**config.mk**
```make
export PLATFORM = ihp-sg13g2
export DESIGN_NAME = mac_job_scheduler
export DESIGN_NICKNAME = d
export VERILOG_FILES = /design/src/rtl/mac_job_scheduler.sv
export SDC_FILE = /design/constraint.sdc
export NUM_CORES = 1
export LEC_CHECK = 0
export ABC_AREA = 1
export BUFFER_PORTS_ARGS = -buffer_cell sg13g2_buf_2
export CAP_MARGIN = 20
export CELL_PAD_IN_SITES_DETAIL_PLACEMENT = 1
export CELL_PAD_IN_SITES_GLOBAL_PLACEMENT = 2
export CORE_MARGIN = 22
export CORE_UTILIZATION = 40
export CTS_BUF_LIST = sg13g2_buf_8
export DETAILED_ROUTE_END_ITERATION = 7
export PLACE_DENSITY = 0.93
export SETUP_SLACK_MARGIN = 0.05
export SKIP_LAST_GASP = 1
export SLEW_MARGIN = 20
export SYNTH_ARGS = -nofsm -noshare
export SYNTH_HDL_FRONTEND = slang
export SYNTH_SLANG_ARGS = --single-unit
```
**constraint.sdc**
```tcl
create_clock -name clk -period 1.9 [get_ports clk]
set_input_delay 0.095 -clock clk [delete_from_list [all_inputs] [get_ports clk]]
set_output_delay 0.095 -clock clk [all_outputs]
set_load 0.01 [all_outputs]
```
**src/rtl/mac_job_scheduler.sv**
```systemverilog
// mac_job_scheduler: job FIFO plus dispatch FSM in front of the matrix MAC.
// Jobs are queued, issued one at a time over the MAC valid/ready handshake,
// guarded by a watchdog, and retired with one completion record each.
// Optional feature: define MAC_SCHED_PERF_EN to build the per-job cycle
// counter that drives done_cycles; otherwise done_cycles is tied to 0.
`timescale 1ns/1ps
module mac_job_scheduler #(
  parameter int ADDR_W  = 16,
  parameter int DEPTH   = 4,
  parameter int TAG_W   = 4,
  parameter int TIMEOUT = 65535
) (
  input  logic              clk,
  input  logic              reset_n,
  input  logic              job_valid,
  output logic              job_ready,
  input  logic [ADDR_W-1:0] job_weight_base,
  input  logic [ADDR_W-1:0] job_result_start,
  input  logic [TAG_W-1:0]  job_tag,
  input  logic              flush,
  output logic              mac_valid,
  input  logic              mac_ready,
  output logic [ADDR_W-1:0] mac_weight_base,
  output logic [ADDR_W-1:0] mac_result_start,
  output logic              done_valid,
  output logic [TAG_W-1:0]  done_tag,
  output logic              done_timeout,
  output logic [31:0]       done_cycles,
  output logic              busy,
  output logic [4:0]        queue_count
);

  localparam int          PTR_W       = (DEPTH > 1) ? $clog2(DEPTH) : 1;
  localparam logic [4:0]  DEPTH_CNT   = 5'(DEPTH);
  localparam logic [19:0] TIMEOUT_CNT = 20'(TIMEOUT);

  typedef enum logic [2:0] {
    IDLE,
    ISSUE,
    WAIT_ACK,
    RUN,
    DONE
  } state_t;

  state_t state;

  logic [ADDR_W-1:0] weight_mem [DEPTH];
  logic [ADDR_W-1:0] result_mem [DEPTH];
  logic [TAG_W-1:0]  tag_mem    [DEPTH];
  logic [PTR_W-1:0]  wr_ptr;
  logic [PTR_W-1:0]  rd_ptr;
  logic [4:0]        count;
  logic              push;
  logic              pop;

  logic [TAG_W-1:0]  tag_q;
  logic [19:0]       wd;
  logic [19:0]       wd_inc;
  logic              hit_limit;
  logic              to_done;

  assign job_ready   = (count != DEPTH_CNT);
  assign queue_count = count;
  assign push        = job_valid && job_ready && !flush;
  assign pop         = (state == IDLE) && (count != 5'd0) && mac_ready && !flush;

  assign wd_inc    = wd + 20'd1;
  assign hit_limit = (wd_inc == TIMEOUT_CNT);
  assign to_done   = ((state == WAIT_ACK) && hit_limit) ||
                     ((state == RUN) && (mac_ready || hit_limit));

  assign mac_valid  = (state == ISSUE);
  assign done_valid = (state == DONE);
  assign busy       = (state != IDLE) || (count != 5'd0);

  // Job payload storage; contents are only meaningful between the pointers.
  always_ff @(posedge clk) begin
    if (push) begin
      weight_mem[wr_ptr] <= job_weight_base;
      result_mem[wr_ptr] <= job_result_start;
      tag_mem[wr_ptr]    <= job_tag;
    end
  end

  // FIFO pointers and occupancy; flush empties the queue but not the MAC job.
  always_ff @(posedge clk or negedge reset_n) begin
    if (!reset_n) begin
      wr_ptr <= '0;
      rd_ptr <= '0;
      count  <= 5'd0;
    end else if (flush) begin
      wr_ptr <= '0;
      rd_ptr <= '0;
      count  <= 5'd0;
    end else begin
      if (push) begin
        wr_ptr <= wr_ptr + 1'b1;
      end
      if (pop) begin
        rd_ptr <= rd_ptr + 1'b1;
      end
      if (push && !pop) begin
        count <= count + 5'd1;
      end else if (pop && !push) begin
        count <= count - 5'd1;
      end
    end
  end

  // Dispatch FSM: pop, strobe the MAC, follow its ready, retire with status.
  always_ff @(posedge clk or negedge reset_n) begin
    if (!reset_n) begin
      state            <= IDLE;
      mac_weight_base  <= '0;
      mac_result_start <= '0;
      tag_q            <= '0;
      wd               <= '0;
      done_tag         <= '0;
      done_timeout     <= 1'b0;
    end else begin
      case (state)
        IDLE: begin
          if (pop) begin
            mac_weight_base  <= weight_mem[rd_ptr];
            mac_result_start <= result_mem[rd_ptr];
            tag_q            <= tag_mem[rd_ptr];
            wd               <= '0;
            state            <= ISSUE;
          end
        end
        ISSUE: begin
          state <= WAIT_ACK;
        end
        WAIT_ACK: begin
          wd <= wd_inc;
          // The limit wins here so the counter can never step past TIMEOUT
          // on the way into RUN.
          if (hit_limit) begin
            state        <= DONE;
            done_tag     <= tag_q;
            done_timeout <= 1'b1;
          end else if (!mac_ready) begin
            state <= RUN;
          end
        end
        RUN: begin
          wd <= wd_inc;
          if (mac_ready) begin
            state        <= DONE;
            done_tag     <= tag_q;
            done_timeout <= 1'b0;
          end else if (hit_limit) begin
            state        <= DONE;
            done_tag     <= tag_q;
            done_timeout <= 1'b1;
          end
        end
        DONE: begin
          state <= IDLE;
        end
        default: begin
          state <= IDLE;
        end
      endcase
    end
  end

`ifdef MAC_SCHED_PERF_EN
  logic [31:0] perf;
  logic [31:0] perf_inc;
  logic [31:0] done_cycles_q;

  assign perf_inc    = (perf == 32'hFFFF_FFFF) ? perf : perf + 32'd1;
  assign done_cycles = done_cycles_q;

  // Per-job cycle count, latched on the way into DONE and held until the next one.
  always_ff @(posedge clk or negedge reset_n) begin
    if (!reset_n) begin
      perf          <= 32'd0;
      done_cycles_q <= 32'd0;
    end else begin
      if (pop) begin
        perf <= 32'd0;
      end else if ((state == ISSUE) || (state == WAIT_ACK) || (state == RUN)) begin
        perf <= perf_inc;
      end
      if (to_done) begin
        done_cycles_q <= perf_inc;
      end
    end
  end
`else
  logic unused_to_done;
  assign unused_to_done = to_done;
  assign done_cycles    = 32'd0;
`endif

endmodule

```
==> flow_summary.yaml, run 1 <==
placement:
  io_buffers: 86
  dpl.hpwl_um: 27900
  place_congestion: 0.497
die:
  io_pins: 119
  fp.dieH_um: 257
  fp-row-count: 56
  core_mm2: 0.0450
  fp.dieArea_mm2: 0.0661
  start_util: 0.404
  die_x_um: 257
  nWellTaps: 0
worst_setup_path:
  critPathLaunchType: "register"
  required_ps: 2050
  crit_fanout: 7
  rrSetupSlack_ps: 90
  worstSetupEndpointType: "register"
  cp.arrival_ps: 1970
  critPathKind: "reg -> reg"
timing:
  hold_violations: 0
  fin_crit_sh: 0.953
  final_max_slew_viol_count: 0
  rsz0062_at_grt: "yes"
  fmax_mhz: 552
  slew_headroom: 0.877
  worst_pin_slew_ps: 309
  setup_violations: 0
  drv_fanout: 0
  finalCriticalPeriod_ps: 1810
  fin_worst_skew_ps: 10.8
power:
  internal_power_mw: 11.4
  p_comb_frac: 0.200
  seq_power_share: 0.638
  irDropWorstVdd_uv: 12900
  swShare: 0.234
  power_mw: 14.9
  power.density_mw_per_mm2: 697
  netSwitchingPower_mw: 3.49
  clkPwrFrac: 0.162
  leakagePower_nw: 1440
synth:
  synth-seq-cells: 217
  yosysTopAreaCellShare: 0.585
  seq_area_frac_synth: 0.585
  yosysTopAreaCell: "dfrbpq_1"
  synth-main-ff-cell: "dfrbpq_1"
  netlist_top_cells_area: "dfrbpq_1, o21ai_1, nand2_1"
  synth_warnings: 1
  synth_area_mm2: 0.0182
  synth_area_per_cell_um2: 16.4
  synth_cell_types: 26
  syn_inst: 1111
cells_and_area:
  num-fill-cells: 3137
  multiInputGateArea_mm2: 0.00620
  regArea_mm2: 0.0106
  antenna_cells: 0
  area_growth_pct: 17.8
  nets: 1488
  layout-drive-gt1-share: 0.114
  final_util: 0.475
grt:
  grt_max_degree: 9
  grt_pass1_vias: 8645
  grtUsageTotal: 0.0708
  grt_pass1_wl_um: 56400
  antenna_found_initial: 0
  grt-ovfl-total: 0
clock_tree:
  clkTransAtPathRegs_ps: 30
  cts_tree: "done"
  clk_path_buf_depth: 3
  clock-sinks: 217
  clock_latency_ps: 270
  clockRootBuffer: "buf_8"
  numCtsBuffers: 33
  cts_max_level: 2
flow_run:
  cap_violations: 0
hold_path:
  hold_path.class: "in -> async"
run_status:
  outcome: "completed"
drt:
  viasPerCell: 5.48
  drtIter0Drc: 289
  ant_nets: 0
  post-route-drc-count: 0
  dr.pass1.iters: 4
  wirelength_um: 35700
  vias: 7928
  wl_per_cell_um: 24.7
sequential cells by signal, indices dropped and copies added, names as in the netlist:
register / cells
result_mem: 64
weight_mem: 64
wd: 20
mac_result_start: 16
mac_weight_base: 16
tag_mem: 16
queue_count: 5
done_tag: 4
tag_q: 4
state: 3
rd_ptr: 2
wr_ptr: 2
done_timeout: 1
logic make-up after synthesis:
family,after synthesis,synth area share
xor+xnor,5,0.00399
compound gates,330,0.166
simple gates,310,0.135
buf+inv,213,0.0752
flops,217,0.585
mux,34,0.0339
other cells,2,0.000799
synth_stat cells, types with 4 or more instances:
cell type / count
nor2b_1: 5
nand3_1: 29
nor3_1: 10
nor2_1: 63
nand4_1: 6
dfrbpq_1: 217
a221oi_1: 4
buf_1: 95
mux2_1: 34
xnor2_1: 5
nand2_2: 7
a21oi_1: 54
nand2_1: 178
nor3_2: 4
inv_1: 113
o21ai_1: 268
layer usage:
metal   global-route usage  wire length, µm  vias up
Metal2               0.178            19600     3554
Metal4            0.000332              457        0
Metal1                   -                -     4313
Metal3               0.112            15600       61
Metal5                   0                0        -
cell type report:
cell class,count,share of cell area
clock inverter,2,0.00110
inverter,113,0.0287
clock buffer,33,0.0364
sequential,217,0.497
timing repair buffer,227,0.0875
tie,176,0.0597
multi-input combinational,679,0.290
through the flow:
stage / cell area, µm² / TNS (ps) / hold slack [ps] / instances / setup slack, ps
final: 21400 / 0 / 57.3 / 1447 / 88.8
after global routing: 21400 / -246 / 44.3 / 1447 / -56.6
after CTS: 21200 / 0 / 34.8 / 1424 / 51.1
after detailed placement: 20400 / 0 / 281 / 1388 / 62.3
after global placement: 20400 / 0 / 277 / 1387 / 132
after floorplan: 19400 / 0 / 192 / 1285 / 409
repair_timing:
item                                    in CTS  in global routing
endpoints found under the setup margin       0                 73
hold endpoints to repair                     1                  0
setup buffers                                0                 23
resized for setup                            0                 15
hold buffers                                 1                  0
cell usage in the layout, fill, tap and decap left out, types with 2 or more instances in the layout:
master / instances
nor2_1: 61
buf_2: 102
a22oi_1: 3
xnor2_1: 5
inv_1: 114
a21oi_2: 3
tiehi: 144
nand3_1: 29
o21ai_1: 268
buf_1: 121
nand2_2: 10
nand3b_1: 3
nand4_1: 6
nor3_2: 4
nand2_1: 175
mux2_1: 34
dfrbpq_1: 214
dfrbpq_2: 3
nor3_1: 10
a221oi_1: 4
buf_8: 34
buf_4: 2
a21oi_1: 51
tielo: 32
nor2_2: 5
nor2b_1: 4
critical path, cell delays in order, from the launching register on:
cell,delay [ps]
dfrbpq_2,200
nand2_2,80
buf_1,90
nor3_2,140
nand3_1,180
nor3_2,130
nand3_1,160
xnor2_1,130
nand2_1,80
a21oi_2,90
nand3_1,140
nand2_2,110
mux2_1,170
path summary, 6_finish.rpt:
| check | start | cells after the start | to |
|---|---|---|---|
| max | wd[2] | 12 | done_tag[3] |
| min | reset_n | 1 | mac_result_start[2] |
| max reg2reg | wd[2] | 12 | done_tag[3] |
| min reg2reg | result_mem[0][3] | 2 | result_mem[0][3] |
| max in group asynchronous | reset_n | 3 | mac_result_start[12] |
| min in group clk | job_result_start[3] | 3 | result_mem[0][3] |
power groups by stage:
stage               logic [mW]  clock network [mW]  registers, mW
detailed placement        2.98                   0           9.59
global placement          2.84                   0           9.53
global route              3.42                2.63           9.67
CTS                       2.99                2.48           9.53
floorplan                 1.92                   0           9.45
finish                    2.98                2.42           9.52
(Power assumes the default switching activity.)
==> run 2: changes to the inputs <==
--- a/config.mk
+++ b/config.mk
@@ -14,7 +14,7 @@
 export CORE_UTILIZATION = 40
 export CTS_BUF_LIST = sg13g2_buf_8
 export DETAILED_ROUTE_END_ITERATION = 7
-export PLACE_DENSITY = 0.93
+export PLACE_DENSITY_LB_ADDON = 0.05
 export SETUP_SLACK_MARGIN = 0.05
 export SKIP_LAST_GASP = 1
 export SLEW_MARGIN = 20
==> run 2 against run 1 <==
Effect of this change: clock skew is 1.8 ps lower; maximum frequency is 3.8% higher; sequential share of layout area about the same.
==> flow_summary.yaml, run 2 (synthesis gave the netlist of run 1 again) <==
run_status:
  outcome: "completed"
cells_and_area:
  mostFrequentLayoutCells: "o21ai_1, dfrbpq_1, nand2_1, tiehi, buf_1"
  final_util: 0.476
  antenna_cells: 0
  reg_top3: "result_mem (64), weight_mem (64), wd (20)"
  multiInputGateArea_mm2: 0.00619
  nets: 1495
  fin_cells: 1454
  regArea_mm2: 0.0106
  final_common_cell: "o21ai_1"
  layout-drive-gt1-share: 0.106
  num-fill-cells: 3148
  area_growth_pct: 17.9
worst_setup_path:
  critPathKind: "reg -> reg"
  crit_fanout: 8
  path_cells: "nand2_2, nor3_2, nand3_1, nor3_2, nand3_1, xnor2_1, nand2_1, a21oi_2, nand3_1, nand2_2, mux2_1"
  critPathLaunchType: "register"
  worstSetupEndpointType: "register"
  crit_top_cell: "nand3_1"
  crit_buf_inv: 0
  max_stage_delay_ps: 200
  cpLargestDelayFamily: "simple AND/OR/NAND/NOR gates"
  required_ps: 2060
  cp.arrival_ps: 1900
  cp_slowest_cell: "dfrbpq_1"
timing:
  final.setup.tns_ps: 0
  drv_fanout: 0
  worst_pin_slew_ps: 370
  setup_violations: 0
  slew_headroom: 0.853
  hold_violations: 0
  fin_crit_sh: 0.918
  rsz0062_at_grt: "yes"
  finalCriticalPeriod_ps: 1740
  final_max_slew_viol_count: 0
  fmax_mhz: 573
  fin_worst_skew_ps: 9.04
drt:
  vias: 7929
  wl_per_cell_um: 24.6
  ant_nets: 0
  post-route-drc-count: 0
  drtIter0Drc: 267
  viasPerCell: 5.45
  wirelength_um: 35800
  dr.pass1.iters: 4
die:
  core_mm2: 0.0450
  io_pins: 119
  fp-row-count: 56
  die_x_um: 257
  start_util: 0.404
  fp.dieArea_mm2: 0.0661
  fp.dieH_um: 257
  nWellTaps: 0
clock_tree:
  clockRootBuffer: "buf_8"
  cts_max_level: 2
  cts_tree: "done"
  numCtsBuffers: 33
  clk_path_buf_depth: 3
  clkTransAtPathRegs_ps: 30
  clock_latency_ps: 280
  clock-sinks: 217
power:
  irDropWorstVdd_uv: 10400
  power_mw: 14.9
  power.density_mw_per_mm2: 695
  leakagePower_nw: 1440
grt:
  grt_pass1_wl_um: 56700
  grt-ovfl-total: 0
  antenna_found_initial: 0
  grtUsageTotal: 0.0716
  use_metal2: 0.171
  grt_pass1_vias: 8739
  grtUsagemetal3: 0.120
  grt_most_used_layer: "Metal2"
  grt.metal4_usage: 0
  grt_max_degree: 9
placement:
  dp_cells: 1399
  dpl.hpwl_um: 27500
  place_congestion: 0.511
  io_buffers: 86
hold_path:
  hold_path.class: "in -> reg"
flow_run:
  cap_violations: 0
==> run 2: changes by cell type in the layout (fill, tap and decap cells not counted), moves of 2 or more <==
cell | before | now
buf_1 | 121 | 136
buf_2 | 102 | 96
buf_4 | 2 | 0
nor2_1 | 61 | 63
nor2_2 | 5 | 3
==> run 2: power breakdown <==
part / internal [mW] / switching (mW) / total, mW
registers: 8.84 / 0.655 / 9.49
clock network: 1.29 / 1.14 / 2.44
logic: 1.28 / 1.66 / 2.95
==> run 2: worst paths after layout <==
check / startpoint / to / slack [ps] / depth (start not counted)
worst max-delay path: wd[1] / done_tag[3] / 160 / 11
worst min-delay path: job_result_start[9] / result_mem[0][9] / 60 / 3
worst max register to register: wd[1] / done_tag[3] / 160 / 11
worst min register to register: result_mem[2][9] / result_mem[2][9] / 290 / 2
max in group asynchronous: reset_n / mac_weight_base[12] / 1200 / 3
min in group asynchronous: reset_n / mac_result_start[7] / 130 / 1
==> run 2: repair_timing <==
action / 4_1_cts / 5_1_grt
resized for setup: 0 / 10
hold endpoints to repair: 1 / 0
setup buffers: 0 / 19
hold buffers: 1 / 0
setup endpoints to repair: 0 / 28
==> run 2: routing by layer <==
metal | vias to the layer above | wire [µm]
Metal1 | 4324 | -
Metal3 | 44 | 16500
Metal4 | 0 | 161
Metal2 | 3561 | 19200
Metal5 | - | 0
==> run 2: area by class of cell <==
type,instances,share of cell area
inverter,113,0.0288
multi-input combinational,679,0.289
timing repair buffer,234,0.0886
clock inverter,2,0.00110
tie,176,0.0596
clock buffer,33,0.0363
sequential,217,0.497
==> run 2: worst reg2reg max path: stages (launching register included) <==
cell and delay (ps):
dfrbpq_1 200, nand2_2 90, nor3_2 110, nand3_1 180
nor3_2 150, nand3_1 140, xnor2_1 150, nand2_1 100
a21oi_2 90, nand3_1 130, nand2_2 110, mux2_1 180
==> run 2: stage by stage <==
stage	instance area, µm²	setup slack, ps	hold WS, ps
after floorplan	19400	409	192
final	21400	156	59.1
after detailed placement	20400	176	281
after global routing	21400	3.27	47.8
after CTS	21200	155	43.2
after global placement	20400	183	277
==> run 3: changes to the inputs <==
--- a/config.mk
+++ b/config.mk
@@ -14,6 +14,7 @@
 export CORE_UTILIZATION = 40
 export CTS_BUF_LIST = sg13g2_buf_8
 export DETAILED_ROUTE_END_ITERATION = 7
+export GPL_TIMING_DRIVEN = 0
 export PLACE_DENSITY_LB_ADDON = 0.05
 export SETUP_SLACK_MARGIN = 0.05
 export SKIP_LAST_GASP = 1
==> run 3 against run 2 <==
Effect of this change: combinational power grew 6.8%; non-clock buffer count grew 56; largest cell class unchanged; wire length grew 23%.
==> flow_summary.yaml, run 3 (synthesis gave the netlist of run 1 again) <==
run_status:
  outcome: "completed"
grt:
  grt.metal4_usage: 0
  grt_max_degree: 9
  use_metal2: 0.213
  grtUsageTotal: 0.0869
  grtUsagemetal3: 0.142
  antenna_found_initial: 0
  grt_most_used_layer: "Metal2"
  grt_pass1_wl_um: 65400
  grt-ovfl-total: 0
  grt_pass1_vias: 8916
worst_setup_path:
  timing.rr.end: "done_tag[3]"
  worstSetupEndpointType: "register"
  r2r_cells: 12
  critPathLaunchType: "register"
  rr_startpoint: "wd[4]"
  cp.arrival_ps: 1990
  critPathKind: "reg -> reg"
  rrSetupSlack_ps: 70
  required_ps: 2060
  startpoint: "wd[4]"
  crit_fanout: 8
timing:
  final_max_slew_viol_count: 0
  worst_pin_slew_ps: 344
  drv_fanout: 0
  slew_headroom: 0.863
  hold_violations: 0
  fmax_mhz: 547
  fin_crit_sh: 0.963
  final.setup.tns_ps: 0
  setup_violations: 0
  rsz0062_at_grt: "yes"
  fin_worst_skew_ps: 7.58
  finalCriticalPeriod_ps: 1830
  finalWorstSetupSlack_ps: 71.0
placement:
  place_congestion: 0.511
  dp_cells: 1447
  dp_worst_setup_slack_ps: -192
  dpl.hpwl_um: 34100
  io_buffers: 85
hold_path:
  min_to: "weight_mem[2][6]"
  min_from: "job_weight_base[6]"
  whs_path_depth: 3
  hold_path.class: "in -> reg"
cells_and_area:
  mostFrequentLayoutCells: "o21ai_1, dfrbpq_1, nand2_1, buf_1, tiehi"
  layout-drive-gt1-share: 0.123
  final_common_cell: "o21ai_1"
  antenna_cells: 0
  area_growth_pct: 20.7
  num-fill-cells: 3147
  nets: 1551
  reg_top3: "result_mem (64), weight_mem (64), wd (20)"
  fin_cells: 1511
  final_util: 0.487
drt:
  wirelength_um: 44100
  post-route-drc-count: 0
  dr.pass1.iters: 4
  vias: 8284
  viasPerCell: 5.48
  drtIter0Drc: 353
  wl_metal4_um: 496
  wl_metal3_um: 20100
  wl_per_cell_um: 29.2
  wl_metal2_um: 23500
  ant_nets: 0
clock_tree:
  clock_latency_ps: 270
  clock-sinks: 217
  cts_tree: "done"
  clkTransAtPathRegs_ps: 30
  numCtsBuffers: 33
  clockRootBuffer: "buf_8"
  clk_path_buf_depth: 3
  cts_max_level: 2
die:
  nWellTaps: 0
  start_util: 0.404
  core_mm2: 0.0450
  fp-row-count: 56
  fp.dieH_um: 257
  io_pins: 119
  die_x_um: 257
  fp.dieArea_mm2: 0.0661
power:
  power.density_mw_per_mm2: 687
  irDropWorstVdd_uv: 10300
  leakagePower_nw: 1410
  power_mw: 15.1
flow_run:
  cap_violations: 0
## run 3: power by group
group	internal [mW]	switching [mW]
logic	1.35	1.80
registers	8.84	0.642
clock network	1.29	1.15
## run 3: what timing repair did
action | CTS | global route
pin swaps | 1 | 18
gates resized for setup | 18 | 42
setup buffers | 2 | 26
hold buffers | 0 | 0
endpoints found under the setup margin | 121 | 148
## run 3: final cells by class
class                           count  area [µm²]  area share
Inverter                          113         615      0.0280
Clock inverter                      3        21.8    0.000992
Tie cell                          176        1280      0.0582
Buffer                            100         766      0.0349
Sequential cell                   217       10600       0.485
Timing Repair Buffer              190        1650      0.0751
Multi-Input combinational cell    679        6190       0.282
Clock buffer                       33         778      0.0355
## run 3: how the worst max path moves through the flow
| stage | depth (start not counted) | endpoint | slack [ps] |
|---|---|---|---|
| 6_report | 12 | done_tag[3] | 70 |
| 5_1_grt | 12 | done_tag[3] | -50 |
| 4_1_cts | 12 | queue_count[1] | 40 |
| 3_5_place_dp | 13 | tag_mem[0][0] | -190 |
| 3_3_place_gp | 11 | done_tag[3] | 60 |
| 2_1_floorplan | 11 | done_tag[3] | 410 |
## run 3: per-layer routing
layer	share of wire	vias to the layer above
Metal5	0	-
Metal4	0.011	0
Metal3	0.46	67
Metal2	0.53	3788
Metal1	-	4429
## run 3: per-stage QoR
stage	hold WS [ps]	cell area [µm²]
final	56.6	21900
after global routing	34.0	21900
after CTS	37.5	21600
after detailed placement	281	20800
after global placement	276	20200
after floorplan	192	19400
## run 3: critical path, cell delays in order, from the launching register on
cell      delay (ps)
dfrbpq_1         230
inv_1            100
nor3_2           100
nand3_1          190
nor3_2           150
buf_1            100
nand3_1           90
nor3_1           140
nand3_1          110
nand2_2           70
nand3_1          120
nand2_2          120
mux2_1           180
